[config.mk]
export PLATFORM = ihp-sg13g2
export DESIGN_NAME = mem_arbiter_flat
export DESIGN_NICKNAME = d
export VERILOG_FILES = /design/src/rtl/mem_arbiter_if.sv /design/src/rtl/mem_arbiter.sv /design/src/flat_wrapper.sv
export SDC_FILE = /design/constraint.sdc
export NUM_CORES = 1
export LEC_CHECK = 0
export ABC_CLOCK_PERIOD_IN_PS = 3000
export BUFFER_PORTS_ARGS = -buffer_cell sg13g2_buf_1
export CAP_MARGIN = 25
export CORE_UTILIZATION = 56
export CTS_BUF_LIST = sg13g2_buf_8
export CTS_CLUSTER_DIAMETER = 200
export DETAILED_ROUTE_END_ITERATION = 8
export GPL_TIMING_DRIVEN = 0
export MAX_ROUTING_LAYER = Metal4
export PLACE_DENSITY = 0.93
export SLEW_MARGIN = 0
export SYNTH_ARGS = -nofsm -noshare
export SYNTH_HDL_FRONTEND = slang
export SYNTH_SLANG_ARGS = --single-unit
export TNS_END_PERCENT = 50
[constraint.sdc]
create_clock -name clk -period 3 [get_ports clk]
set_clock_uncertainty 0.1 [all_clocks]
set_input_delay 0.6 -clock clk [delete_from_list [all_inputs] [get_ports clk]]
set_output_delay 0.6 -clock clk [all_outputs]
set_load 0.01 [all_outputs]
[src/rtl/mem_arbiter_if.sv]
// mem_arbiter_if: signal bundle between the CPU ports, the arbiter and the block RAM.
//   i_*   : instruction-fetch request/ack/read-data
//   d_*   : load/store request/ack/write-data/byte-mask/read-data
//   mem_* : single-port RAM address, write data, read/write select (1 = read), read data
// Modports:
//   slave  : the arbiter side
//   master : the environment side (CPU requesters plus memory)
interface mem_arbiter_if #(
    parameter int unsigned ADDR_W = 32
);
    logic              i_req;
    logic [ADDR_W-1:0] i_addr;
    logic              i_ack;
    logic [31:0]       i_rdata;

    logic              d_req;
    logic              d_we;
    logic [ADDR_W-1:0] d_addr;
    logic [31:0]       d_wdata;
    logic [3:0]        d_wmask;
    logic              d_ack;
    logic [31:0]       d_rdata;

    logic [31:0]       mem_addr;
    logic [31:0]       mem_wdata;
    logic              mem_rw;
    logic [31:0]       mem_rdata;

    modport slave (
        input  i_req, i_addr, d_req, d_we, d_addr, d_wdata, d_wmask, mem_rdata,
        output i_ack, i_rdata, d_ack, d_rdata, mem_addr, mem_wdata, mem_rw
    );

    modport master (
        output i_req, i_addr, d_req, d_we, d_addr, d_wdata, d_wmask, mem_rdata,
        input  i_ack, i_rdata, d_ack, d_rdata, mem_addr, mem_wdata, mem_rw
    );
endinterface

[src/rtl/mem_arbiter.sv]
// mem_arbiter: shares one single-port 256x32 RAM between the instruction-fetch port and the
// load/store port. One requester is granted at a time; on a tie the port not granted last
// time wins. Byte/halfword stores are done as read-modify-write since the RAM has no byte
// enables.
// Ports:
//   clk    : rising-edge clock, shared with the RAM
//   resetn : asynchronous active-low reset
//   bus    : mem_arbiter_if.slave (fetch port, load/store port, RAM side)
module mem_arbiter #(
    parameter int unsigned ADDR_W = 32
) (
    input logic            clk,
    input logic            resetn,
    mem_arbiter_if.slave   bus
);

    typedef enum logic [1:0] {StIdle, StRd, StRmw, StWack} state_e;

    state_e            state_q, state_d;
    logic              gnt_d_q, gnt_d_d;   // 1 = data port owns the current transaction
    logic              last_d_q, last_d_d; // 1 = data port was granted last
    logic [ADDR_W-1:0] addr_q, addr_d;
    logic [31:0]       wdata_q, wdata_d;
    logic [3:0]        wmask_q, wmask_d;
    logic [31:0]       i_rdata_q, i_rdata_d;
    logic [31:0]       d_rdata_q, d_rdata_d;

    logic              any_req;
    logic              pick_d;
    logic [31:0]       merged;

    always_comb begin
        // Never grant while reset is asserted, so a held request cannot write the RAM.
        any_req = resetn && (bus.i_req || bus.d_req);
        pick_d  = bus.d_req && (!bus.i_req || !last_d_q);
        for (int n = 0; n < 4; n++) begin
            merged[8*n +: 8] = wmask_q[n] ? wdata_q[8*n +: 8] : bus.mem_rdata[8*n +: 8];
        end
    end

    always_comb begin
        state_d       = state_q;
        gnt_d_d       = gnt_d_q;
        last_d_d      = last_d_q;
        addr_d        = addr_q;
        wdata_d       = wdata_q;
        wmask_d       = wmask_q;
        i_rdata_d     = i_rdata_q;
        d_rdata_d     = d_rdata_q;
        bus.mem_addr  = 32'(addr_q);
        bus.mem_wdata = wdata_q;
        bus.mem_rw    = 1'b1;
        bus.i_ack     = 1'b0;
        bus.d_ack     = 1'b0;
        bus.i_rdata   = i_rdata_q;
        bus.d_rdata   = d_rdata_q;

        unique case (state_q)
            StIdle: begin
                if (any_req) begin
                    gnt_d_d  = pick_d;
                    last_d_d = pick_d;
                    addr_d   = pick_d ? bus.d_addr : bus.i_addr;
                    if (pick_d) begin
                        wdata_d = bus.d_wdata;
                        wmask_d = bus.d_wmask;
                    end
                    // First access uses the live address; later states use the captured one.
                    bus.mem_addr = 32'(addr_d);
                    if (!pick_d || !bus.d_we) begin
                        state_d = StRd;
                    end else if (bus.d_wmask == 4'b1111) begin
                        bus.mem_rw    = 1'b0;
                        bus.mem_wdata = bus.d_wdata;
                        state_d       = StWack;
                    end else if (bus.d_wmask == 4'b0000) begin
                        state_d = StWack;
                    end else begin
                        // Read half of read-modify-write; mem_rw stays 1.
                        state_d = StRmw;
                    end
                end
            end
            StRd: begin
                if (gnt_d_q) begin
                    bus.d_ack   = 1'b1;
                    bus.d_rdata = bus.mem_rdata;
                    d_rdata_d   = bus.mem_rdata;
                end else begin
                    bus.i_ack   = 1'b1;
                    bus.i_rdata = bus.mem_rdata;
                    i_rdata_d   = bus.mem_rdata;
                end
                state_d = StIdle;
            end
            StRmw: begin
                bus.mem_rw    = 1'b0;
                bus.mem_wdata = merged;
                state_d       = StWack;
            end
            StWack: begin
                bus.d_ack = 1'b1;
                state_d   = StIdle;
            end
            default: state_d = StIdle;
        endcase
    end

    always_ff @(posedge clk or negedge resetn) begin
        if (!resetn) begin
            state_q   <= StIdle;
            gnt_d_q   <= 1'b0;
            last_d_q  <= 1'b0;
            addr_q    <= '0;
            wdata_q   <= '0;
            wmask_q   <= '0;
            i_rdata_q <= '0;
            d_rdata_q <= '0;
        end else begin
            state_q   <= state_d;
            gnt_d_q   <= gnt_d_d;
            last_d_q  <= last_d_d;
            addr_q    <= addr_d;
            wdata_q   <= wdata_d;
            wmask_q   <= wmask_d;
            i_rdata_q <= i_rdata_d;
            d_rdata_q <= d_rdata_d;
        end
    end

endmodule

[src/flat_wrapper.sv]
// flat-port wrapper written by rule: the top's interface ports become plain ports
module mem_arbiter_flat 
#(
    parameter int unsigned ADDR_W = 32
)
  (clk, resetn, bus_i_req, bus_i_addr, bus_d_req, bus_d_we, bus_d_addr, bus_d_wdata, bus_d_wmask, bus_mem_rdata, bus_i_ack, bus_i_rdata, bus_d_ack, bus_d_rdata, bus_mem_addr, bus_mem_wdata, bus_mem_rw);
  mem_arbiter_if #(.ADDR_W(ADDR_W)) bus_i ();
  input logic clk;
  input logic resetn;
  input wire logic [$bits(bus_i.i_req)-1:0] bus_i_req;
  input wire logic [$bits(bus_i.i_addr)-1:0] bus_i_addr;
  input wire logic [$bits(bus_i.d_req)-1:0] bus_d_req;
  input wire logic [$bits(bus_i.d_we)-1:0] bus_d_we;
  input wire logic [$bits(bus_i.d_addr)-1:0] bus_d_addr;
  input wire logic [$bits(bus_i.d_wdata)-1:0] bus_d_wdata;
  input wire logic [$bits(bus_i.d_wmask)-1:0] bus_d_wmask;
  input wire logic [$bits(bus_i.mem_rdata)-1:0] bus_mem_rdata;
  output wire logic [$bits(bus_i.i_ack)-1:0] bus_i_ack;
  output wire logic [$bits(bus_i.i_rdata)-1:0] bus_i_rdata;
  output wire logic [$bits(bus_i.d_ack)-1:0] bus_d_ack;
  output wire logic [$bits(bus_i.d_rdata)-1:0] bus_d_rdata;
  output wire logic [$bits(bus_i.mem_addr)-1:0] bus_mem_addr;
  output wire logic [$bits(bus_i.mem_wdata)-1:0] bus_mem_wdata;
  output wire logic [$bits(bus_i.mem_rw)-1:0] bus_mem_rw;
  assign bus_i.i_req = bus_i_req;
  assign bus_i.i_addr = bus_i_addr;
  assign bus_i.d_req = bus_d_req;
  assign bus_i.d_we = bus_d_we;
  assign bus_i.d_addr = bus_d_addr;
  assign bus_i.d_wdata = bus_d_wdata;
  assign bus_i.d_wmask = bus_d_wmask;
  assign bus_i.mem_rdata = bus_mem_rdata;
  assign bus_i_ack = bus_i.i_ack;
  assign bus_i_rdata = bus_i.i_rdata;
  assign bus_d_ack = bus_i.d_ack;
  assign bus_d_rdata = bus_i.d_rdata;
  assign bus_mem_addr = bus_i.mem_addr;
  assign bus_mem_wdata = bus_i.mem_wdata;
  assign bus_mem_rw = bus_i.mem_rw;
  mem_arbiter #(.ADDR_W(ADDR_W)) u_core (.clk(clk), .resetn(resetn), .bus(bus_i));
endmodule
# [Word level (Yosys, flattened, before mapping)]
# Cells that the tools add are included.
[classes] eq_ne=5 muxes=28 reduce_logical=14
[op_table] cell="32-bit 2-to-1 mux" count=10
[op_table] cell="32-bit one-hot mux with 2 select lines" count=1
[op_table] cell="8-bit 2-to-1 mux" count=4
[op_table] cell="1-bit 2-to-1 mux" count=7
[op_table] cell="2-bit 2-to-1 mux" count=3
[op_table] cell="2-bit one-hot mux with 3 select lines" count=1
[op_table] cell="2-bit equality test (second input constant)" count=2
[op_table] cell="4-bit equality test (second input constant)" count=1
[op_table] cell="1-bit logical NOT" count=4
[op_table] cell="4-bit logical NOT" count=1
[op_table] cell="1-bit one-hot mux with 2 select lines" count=2
[op_table] cell="1-bit logical OR" count=3
[op_table] cell="3-bit AND reduction" count=1
[op_table] cell="2-bit by 1-bit equality test with 1-bit output (second input constant)" count=1
[op_table] cell="1-bit logical AND" count=2
[op_table] cell="2-bit logical NOT" count=1
[op_table] cell="2-bit by 1-bit != test with 1-bit output (second input constant)" count=1
[op_table] cell="2-bit AND reduction" count=1
[op_table] cell="2-bit OR reduction" count=1
[word_totals] word_cells=54 regBits=135

# [Logic depth before layout (Yosys ltp)]
# Gate-level depths: netlist (run 1).
[logic_depth] ltp_word=8 depth_mapped=7 mapped_depth_nobuf=4

# [Least setup slack after synthesis (run 1)]
# OpenSTA, ideal clock, no wires.
[synth_timing] path_type="in2out" startpoint="in bus_d_wmask[3]" endpoint="out bus_mem_wdata[10]" required_time_ns=2.300 path_stages=6 arrival_ns=1.268 setup_slack_ns=1.032 path_cell_list="and4_1 nand4_1 buf_1 buf_4 nand3_1 nand4_1"
[synth_via] elab_chain_cells=5
[synth_lines] item="start: declaration" line="flat_wrapper.sv:16" text="input wire logic [$bits(bus_i.d_wmask)-1:0] bus_d_wmask;"
[synth_lines] item="4-bit equality test" line="mem_arbiter.sv:72" text="end else if (bus.d_wmask == 4'b1111) begin"
[synth_lines] item="32-bit 2-to-1 mux" line="mem_arbiter.sv:72"
[synth_lines] item="32-bit 2-to-1 mux" line="mem_arbiter.sv:70" text="if (!pick_d || !bus.d_we) begin"
[synth_lines] item="32-bit 2-to-1 mux" line="mem_arbiter.sv:60" text="if (any_req) begin"
[synth_lines] item="32-bit one-hot mux with 2 select lines" line="mem_arbiter.sv:58" text="unique case (state_q)"
[synth_lines] item="end: declaration" line="flat_wrapper.sv:23" text="output wire logic [$bits(bus_i.mem_wdata)-1:0] bus_mem_wdata;"
# Every way passes these cells.

# [Worst setup path after layout (run 1)]
[layout_timing] startpoint="in resetn" endpoint="out bus_mem_wdata[3]"
[layout_via] elab_chain_cells=3
[layout_lines] item="start: declaration" line="flat_wrapper.sv:9" text="input logic resetn;"
[layout_lines] item="1-bit logical AND" line="mem_arbiter.sv:34" text="any_req = resetn && (bus.i_req || bus.d_req);"
[layout_lines] item="32-bit 2-to-1 mux" line="mem_arbiter.sv:60"
[layout_lines] item="32-bit one-hot mux with 2 select lines" line="mem_arbiter.sv:58"
# Every way passes these cells.

==> flow_metrics.py, run 1 <==
metrics = {
    "run_status": {
        "status": "finished with violations",
        "failed_checks": "fanout limit",
    },
    "synthesis": {
        "synth_top_cell_by_area": "dfrbpq_1",
        "synth.yosys.seq_area_share_pct": 54.8,
        "synth_top_flop_cell": "dfrbpq_1",
        "yosys_warnings": 1,
        "avgSynthCellArea_um2": 22.3,
        "syn_nets": 677,
        "synth_top_area_share_pct": 54.8,
        "synth_top_cells_by_area": "dfrbpq_1 55%, mux2_1 25%, nand3_1 7.4%",
        "synth_most_common_cell": "mux2_1",
        "synth_commonest_cells": "163 x mux2_1, 135 x dfrbpq_1, 98 x nand3_1",
        "yosys.cell_types.count": 22,
        "netlist_instances": 540,
        "ys_ff_latch": 135,
        "synth_area_mm2": 0.0121,
    },
    "timing": {
        "rsz0062_at_grt": "no",
        "final.setup.tns_ns": 0,
        "tightest_slew_ns": 0.398,
        "fmax_mhz": 352,
        "drv_fanout": 1,
        "max_slew_margin_pct": 84.1,
        "fin_crit_sh_pct": 94.8,
        "finalHoldViolCount": 0,
        "drv_slew": 0,
        "setup_viol": 0,
        "finalCriticalPeriod_ns": 2.84,
    },
    "power": {
        "comb_power_share_pct": 32.1,
        "switching_power_mw": 2.27,
        "cellPowerDensity_mw_per_mm2": 538,
        "irDropWorstVdd_mv": 9.50,
        "seq_power_share_pct": 46.5,
        "power_leakage_nw": 463,
        "p_clk_share_pct": 21.4,
        "switching_share_pct": 26.9,
        "p_int_mw": 6.15,
    },
    "clock_network": {
        "cts_root_buffer": "buf_8",
        "clk_latency_ns": 0.29,
        "path_clk_slew_ns": 0.02,
        "cts_tree": "built",
        "htreeDepth": 5,
        "cts_sinks": 135,
        "cts_buffers": 49,
        "holdBufCountCts": 0,
        "cts_buffer_depth": 3,
    },
    "routing": {
        "drc": 0,
        "drt-metal2-wl_um": 15300,
        "vias_per_cell": 6.23,
        "wirelength_um": 30700,
        "first_iter_violations": 278,
        "vias": 5750,
        "wl_per_cell_um": 33.2,
        "ant_nets": 0,
        "metal3_length_um": 14500,
        "dr_wl_metal4_um": 829,
        "first_pass_iters": 4,
    },
    "grt": {
        "grt_use_total_pct": 17.2,
        "grt_pass1_vias": 6314,
        "grt_max_degree": 17,
        "antenna_found_initial": 0,
        "grt_pass1_wl_um": 46700,
        "grt_overflow_total": 0,
    },
    "die": {
        "die_area_mm2": 0.0330,
        "coreArea_mm2": 0.0210,
        "initial_core_util_pct": 57.4,
        "rows": 38,
        "die-width_um": 182,
        "io_pins": 268,
        "die_h_um": 182,
        "tap_cells": 0,
    },
    "cells_and_area": {
        "drive_gt1_share_pct": 10.2,
        "antenna-diode-count": 0,
        "fillers": 868,
        "nets": 1055,
        "design_area_mm2": 0.0156,
        "finalNonFillerCells": 923,
        "syn2layout_area_growth_pct": 29.6,
    },
    "worst_setup_path": {
        "setup.worst_path.class": "in -> out",
        "arrival_ns": 2.14,
        "cp-end-kind": "output pin",
        "cp_data_required_time_ns": 2.30,
        "start_kind": "input pin",
        "crit_fanout": 8,
    },
    "place": {
        "gp_congestion": 0.795,
        "post-place-cells": 867,
        "dp.final_hpwl_um": 24400,
        "placed_cell_area_mm2": 0.0144,
        "port_buffers": 267,
    },
    "job": {
        "cap_violations": 0,
    },
    "hold_path": {
        "hp-class": "reg -> reg",
    },
}
[power by group through the flow]
stage | combinational, mW | sequential [mW] | clock (mW)
after floorplan | 1.64 | 3.84 | 0
after global placement | 2.57 | 3.92 | 0
after detailed placement | 2.70 | 3.92 | 0
after CTS | 2.72 | 3.91 | 1.80
after global routing | 2.93 | 3.97 | 1.90
final | 2.70 | 3.91 | 1.80
[registers in the layout (all words and copies together), names as in the netlist]
signal and flops:
u_core.addr_q 32, u_core.d_rdata_q 32, u_core.i_rdata_q 32, u_core.wdata_q 32, u_core.wmask_q 4, u_core.state_q 2
u_core.gnt_d_q 1
[layout make-up]
| cell class | count | area [µm²] | area share [%] |
|---|---|---|---|
| flip-flops and latches | 135 | 6610 | 42.3 |
| multi-input cells | 354 | 4790 | 30.6 |
| repair buffers | 327 | 2380 | 15.2 |
| clock buffers | 49 | 1160 | 7.39 |
| plain buffers | 48 | 642 | 4.11 |
| clock inverters | 7 | 38.1 | 0.244 |
| inverters | 3 | 18.1 | 0.116 |
[routing by layer]
layer / GRT usage, % / share of wire [%] / up-vias
Metal5: - / 0 / -
Metal4: 0.0136 / 2.7 / 0
Metal3: 20.4 / 47 / 155
Metal2: 30.4 / 50 / 2731
Metal1: - / - / 2864
[critical path, cell delays in order]
cell and delay (ns):
buf_1 0.05, buf_1 0.12, buf_2 0.16, buf_2 0.18, and2_1 0.13, nand4_1 0.13
buf_2 0.15, buf_4 0.10, buf_1 0.15, nand3_1 0.09, nand4_1 0.16, buf_1 0.12
[kinds of logic after synthesis]
family	after synthesis	share of synthesized area, %
AND/OR/NAND/NOR	153	12.2
buffers and inverters	51	5.46
AO/OA/AOI/OAI	37	2.86
flip-flops	135	54.8
multiplexers	164	24.7
[worst paths after layout]
path	startpoint	end	slack, ns	cells past startpoint
worst max register to register	u_core.gnt_d_q	u_core.wmask_q[0]	1.21	9
worst max-delay path	resetn	bus_mem_wdata[3]	0.16	12
max in group asynchronous	resetn	u_core.i_rdata_q[9]	1.34	6
worst min register to register	u_core.i_rdata_q[6]	u_core.i_rdata_q[6]	0.21	1
min in group asynchronous	resetn	u_core.wdata_q[23]	0.65	3
worst min-delay path	u_core.i_rdata_q[6]	u_core.i_rdata_q[6]	0.21	1
[layout by cell type, fill, tap and decap left out]
cell type	synthesis	routed
and4_1	1	1
a221oi_1	1	1
nand3_1	98	98
mux2_1	163	163
inv_2	1	1
o21ai_1	35	35
nor4_1	1	1
a21o_1	1	1
nand2_2	2	2
nor2_1	6	6
buf_4	13	13
buf_2	10	15
dfrbpq_1	135	135
and2_1	6	6
buf_8	11	60
inv_1	2	9
and3_1	2	2
buf_1	14	336
nand4_1	34	34
mux2_2	1	1
nor3_2	2	2
nor3_1	1	1
[per-stage QoR]
step	hold slack, ns	total power, mW	setup slack (ns)	util (%)
5_1_grt	0.225	8.79	0.0304	74.4
3_3_place_gp	0.208	6.49	-2.18	66.6
3_5_place_dp	0.209	6.62	-0.0581	68.7
6_report	0.214	8.42	0.157	74.4
2_1_floorplan	0.208	5.49	1.03	-
4_1_cts	0.218	8.43	0.00359	74.3
[repair_timing]
| action | in CTS | in global routing |
|---|---|---|
| setup buffers | 0 | 0 |
| resized for setup | 1 | 4 |
| endpoints found under the setup margin | 15 | 46 |
Note: power is estimated with default switching activity, not from simulation.
==> inputs of run 2 (changes only) <==
Settings changed: ABC_CLOCK_PERIOD_IN_PS 3000 to 2500, CORE_UTILIZATION 56 to 47, PLACE_DENSITY 0.93 to 0.84, SLEW_MARGIN 0 to 20.
Clock period 3 ns to 2.5 ns, I/O delays scaled along.
==> run 2 against run 1 <==
  * The run still ends with fanout limit unresolved
  * Critical path depth is 2 lower
  * Cell count up 0.11%
  * Highest routed layer unchanged
  * Design area grew 0.20%
  * Via count is 1.2% lower
  * Clock power is 19% higher
==> flow_metrics.py, run 2 (synthesis results as in run 1) <==
metrics = {
    "place": {
        "dp.final_hpwl_um": 25400,
        "place_ws_ns": -0.270,
        "gp_congestion": 0.777,
        "port_buffers": 267,
    },
    "die": {
        "io_pins": 268,
        "die-width_um": 195,
        "tap_cells": 0,
        "die_h_um": 195,
        "initial_core_util_pct": 47.5,
        "rows": 42,
        "coreArea_mm2": 0.0254,
        "die_area_mm2": 0.0381,
    },
    "cells_and_area": {
        "nets": 1056,
        "syn2layout_area_growth_pct": 29.9,
        "antenna-diode-count": 0,
        "final_common_cell": "buf_1",
        "drive_gt1_share_pct": 10.4,
        "fin_util_pct": 61.8,
        "layout_common_cells": "335 x buf_1, 163 x mux2_1, 135 x dfrbpq_1",
    },
    "grt": {
        "antenna_found_initial": 0,
        "grt_pass1_wl_um": 47100,
        "grt_pass1_vias": 6271,
        "grt_use_total_pct": 15.1,
        "grt_max_degree": 17,
        "grt_overflow_total": 0,
    },
    "clock_network": {
        "cts_buffer_depth": 3,
        "cts_sinks": 135,
        "cts_root_buffer": "buf_8",
        "path_clk_slew_ns": 0.02,
        "cts_tree": "built",
        "clk_latency_ns": 0.30,
        "htreeDepth": 5,
        "cts_buffers": 49,
    },
    "worst_setup_path": {
        "cp_data_required_time_ns": 1.90,
        "setup.worst_path.class": "in -> out",
        "crit_fanout": 8,
        "start_kind": "input pin",
        "cp-end-kind": "output pin",
        "arrival_ns": 1.81,
    },
    "timing": {
        "fin_crit_sh_pct": 96.6,
        "whs_ns": 0.216,
        "rsz0062_at_grt": "no",
        "setup_viol": 0,
        "fmax_mhz": 414,
        "drv_slew": 0,
        "tightest_slew_ns": 0.445,
        "max_slew_margin_pct": 82.3,
        "timing.final.ws_setup_ns": 0.0862,
        "drv_fanout": 1,
        "finalCriticalPeriod_ns": 2.41,
        "finalHoldViolCount": 0,
    },
    "job": {
        "cap_violations": 0,
    },
    "routing": {
        "wirelength_um": 31300,
        "first_iter_violations": 248,
        "drc": 0,
        "ant_nets": 0,
        "vias": 5682,
        "wl_per_cell_um": 33.9,
        "first_pass_iters": 4,
        "vias_per_cell": 6.15,
    },
    "power": {
        "power_leakage_nw": 727,
        "irDropWorstVdd_mv": 9.66,
        "cellPowerDensity_mw_per_mm2": 644,
        "p_total_mw": 10.1,
    },
    "run_status": {
        "failed_checks": "fanout limit",
        "status": "finished with violations",
    },
    "hold_path": {
        "hp-class": "reg -> reg",
    },
}
-- run 2: cell count changes in the layout (fill, tap and decap cells not counted), sizes merged --
| cell | change |
|---|---|
| buf | +1 |
-- run 2: report_power, final --
part	internal, mW	switching, mW	total [mW]
clock network	1.44	0.705	2.14
registers	4.41	0.287	4.69
logic	1.54	1.71	3.25
-- run 2: per-stage QoR --
stage               std cells  cell area, µm²  TNS, ns
finish                    924           15700        0
global route              924           15700        0
CTS                       923           15600        0
detailed placement        868           14400   -11.60
global placement          807           14000  -508.03
floorplan                 540           12100        0
-- run 2: area by class of cell --
| class | instances | area, µm² |
|---|---|---|
| buffer | 48 | 642 |
| timing repair buffer | 328 | 2410 |
| clock buffer | 49 | 1160 |
| inverter | 3 | 18.1 |
| multi-input combinational | 354 | 4790 |
| fill | 1252 | 9700 |
| clock inverter | 7 | 38.1 |
| sequential | 135 | 6610 |
-- run 2: worst paths after layout --
path,from,endpoint,slack [ns],depth (start not counted)
max in group asynchronous,resetn,u_core.addr_q[22],1.02,5
min in group asynchronous,resetn,u_core.wmask_q[2],0.35,1
hold / removal,u_core.d_rdata_q[11],u_core.d_rdata_q[11],0.22,1
hold reg to reg,u_core.d_rdata_q[11],u_core.d_rdata_q[11],0.22,1
setup / recovery,resetn,bus_mem_wdata[6],0.09,10
setup reg to reg,u_core.gnt_d_q,u_core.wdata_q[25],0.72,9
-- run 2: worst max-delay path, stage by stage --
cell	delay, ns
buf_2	0.12
buf_4	0.16
and2_1	0.11
nand4_1	0.11
buf_2	0.15
buf_4	0.10
buf_1	0.15
nand3_1	0.08
nand4_1	0.19
buf_1	0.13
-- run 2: repair_timing --
item / 4_1_cts / 5_1_grt
endpoints found under the hold margin: 0 / 0
setup buffers: 0 / 1
resized for setup: 3 / 4
pin swaps: 0 / 1
setup endpoints to repair: 53 / 21
hold buffers: 0 / 0
-- run 2: routing by layer --
layer	global-route usage, %	vias to the layer above	wire, µm
Metal2	25.5	2713	15800
Metal5	-	-	0
Metal3	18.7	102	15100
Metal4	0	0	399
Metal1	-	2867	-
==> inputs of run 3 (changes only) <==
--- a/config.mk
+++ b/config.mk
@@ -6,8 +6,8 @@
 export NUM_CORES = 1
 export LEC_CHECK = 0
-export ABC_CLOCK_PERIOD_IN_PS = 2500
+export ABC_CLOCK_PERIOD_IN_PS = 2800
 export BUFFER_PORTS_ARGS = -buffer_cell sg13g2_buf_1
 export CAP_MARGIN = 25
-export CORE_UTILIZATION = 47
+export CORE_UTILIZATION = 56
 export CTS_BUF_LIST = sg13g2_buf_8
 export CTS_CLUSTER_DIAMETER = 200
@@ -15,5 +15,5 @@
 export GPL_TIMING_DRIVEN = 0
 export MAX_ROUTING_LAYER = Metal4
-export PLACE_DENSITY = 0.84
+export PLACE_DENSITY = 0.93
 export SLEW_MARGIN = 20
 export SYNTH_ARGS = -nofsm -noshare
==> constraint.sdc (replaced) <==
create_clock -name clk -period 2.8 [get_ports clk]
set_clock_uncertainty 0.1 [all_clocks]
set_input_delay 0.56 -clock clk [delete_from_list [all_inputs] [get_ports clk]]
set_output_delay 0.56 -clock clk [all_outputs]
set_load 0.005 [all_outputs]
==> run 3 against run 2 <==
  * The run still ends with fanout limit unresolved
  * Combinational power fell by 18%
  * Die area fell by 13%
  * First-iteration DRC count rose by 23%
  * Design area barely moved
  * Wire length fell by 2.1%
  * Register-to-register slack improved by 0.30 ns
  * Global-route usage rose by 2.1 points
  * Critical path depth rose by 2
  * Sequential share of layout area barely moved
  * Hold slack got worse by 0.0014 ns
==> flow_metrics.py, run 3 (synthesis results as in run 1) <==
metrics = {
    "run_status": {
        "status": "finished with violations",
        "failed_checks": "fanout limit",
    },
    "place": {
        "gp_congestion": 0.795,
        "dp.final_hpwl_um": 24400,
        "port_buffers": 267,
        "place_ws_ns": -0.165,
        "post-place-cells": 867,
    },
    "timing": {
        "fmax_mhz": 376,
        "whs_ns": 0.214,
        "finalHoldViolCount": 0,
        "timing.final.ws_setup_ns": 0.141,
        "tightest_slew_ns": 0.403,
        "max_slew_margin_pct": 83.9,
        "final.setup.tns_ns": 0,
        "fin_crit_sh_pct": 95.0,
        "rsz0062_at_grt": "no",
        "drv_fanout": 1,
        "drv_slew": 0,
        "setup_viol": 0,
        "finalCriticalPeriod_ns": 2.66,
    },
    "clock_network": {
        "postCtsSetupBuffers": 0,
        "cts_buffers": 49,
        "cts_sinks": 135,
        "cts_tree": "built",
        "cts_buffer_depth": 3,
        "clk_latency_ns": 0.29,
        "path_clk_slew_ns": 0.02,
        "htreeDepth": 5,
        "cts_root_buffer": "buf_8",
    },
    "die": {
        "io_pins": 268,
        "coreArea_mm2": 0.0210,
        "die_h_um": 182,
        "die_area_mm2": 0.0330,
        "die-width_um": 182,
        "initial_core_util_pct": 57.4,
        "tap_cells": 0,
        "rows": 38,
    },
    "worst_setup_path": {
        "crit_end": "bus_mem_wdata[24]",
        "reg2regPathDepth": 9,
        "arrival_ns": 2.00,
        "crit_fanout": 8,
        "cp-end-kind": "output pin",
        "cp_data_required_time_ns": 2.14,
        "cp-startpoint": "resetn",
        "setup.worst_path.class": "in -> out",
        "reg2reg_to": "u_core.wmask_q[0]",
        "start_kind": "input pin",
        "worstReg2RegStart": "u_core.gnt_d_q",
        "r2r_setup_slack_ns": 1.02,
    },
    "routing": {
        "top_layer": "Metal4",
        "wl_per_cell_um": 33.2,
        "vias": 5809,
        "drc": 0,
        "metal3_length_um": 14500,
        "drt-metal2-wl_um": 15200,
        "first_iter_violations": 306,
        "first_pass_iters": 4,
        "vias_per_cell": 6.29,
        "wirelength_um": 30700,
        "ant_nets": 0,
        "dr_wl_metal4_um": 879,
    },
    "cells_and_area": {
        "layout_common_cells": "332 x buf_1, 163 x mux2_1, 135 x dfrbpq_1",
        "syn2layout_area_growth_pct": 29.8,
        "nets": 1055,
        "finalNonFillerCells": 923,
        "drive_gt1_share_pct": 10.6,
        "antenna-diode-count": 0,
        "final_common_cell": "buf_1",
    },
    "grt": {
        "grt_overflow_total": 0,
        "antenna_found_initial": 0,
        "grt_use_total_pct": 17.2,
        "grt_pass1_wl_um": 46700,
        "grt_max_degree": 17,
        "grt_pass1_vias": 6308,
    },
    "hold_path": {
        "hp-start": "u_core.i_rdata_q[6]",
        "hp-class": "reg -> reg",
    },
    "job": {
        "cap_violations": 0,
    },
    "power": {
        "power_leakage_nw": 462,
        "p_total_mw": 8.81,
        "irDropWorstVdd_mv": 10.1,
        "cellPowerDensity_mw_per_mm2": 562,
    },
}
run 3: critical path: stages:
cell and delay (ns):
buf_1 0.05, buf_1 0.13, buf_4 0.15, buf_4 0.14
and2_1 0.11, nand4_1 0.12, buf_2 0.15, buf_4 0.10
buf_1 0.15, nand3_1 0.08, nand4_1 0.13, buf_1 0.11
run 3: per-stage QoR:
| step | cell area (µm²) | util [%] |
|---|---|---|
| 2_1_floorplan | 12100 | - |
| 3_3_place_gp | 14000 | 66.6 |
| 3_5_place_dp | 14400 | 68.7 |
| 4_1_cts | 15600 | 74.4 |
| 5_1_grt | 15700 | 74.5 |
| 6_report | 15700 | 74.5 |
run 3: repair_timing:
action	in CTS	in global routing
gates resized for setup	5	7
setup endpoints to repair	47	43
pin swaps	0	0
hold buffers	0	0
run 3: cell type report:
class / instances / area, µm²
clock buffers: 49 / 1160
clock inverters: 7 / 38.1
multi-input cells: 354 / 4790
repair buffers: 327 / 2400
inverters: 3 / 18.1
plain buffers: 48 / 642
flip-flops and latches: 135 / 6610
fillers: 867 / 5360
run 3: how the worst min path moves through the flow:
stage | endpoint | slack (ns) | cells past startpoint
after floorplan | u_core.wmask_q[0] | 0.21 | 1
after global placement | u_core.addr_q[4] | 0.21 | 1
after detailed placement | u_core.addr_q[28] | 0.21 | 1
after CTS | u_core.addr_q[1] | 0.22 | 1
after global routing | u_core.addr_q[28] | 0.22 | 1
final | u_core.i_rdata_q[6] | 0.21 | 1
run 3: metal layers:
| metal | global-route usage, % | vias up |
|---|---|---|
| Metal1 | - | 2865 |
| Metal2 | 30.4 | 2752 |
| Metal3 | 20.4 | 192 |
| Metal4 | 0.0136 | 0 |
| Metal5 | - | - |
run 3: power breakdown:
| group | switching [mW] | internal [mW] |
|---|---|---|
| Sequential | 0.258 | 3.93 |
| Combinational | 1.31 | 1.37 |
| Clock | 0.646 | 1.29 |
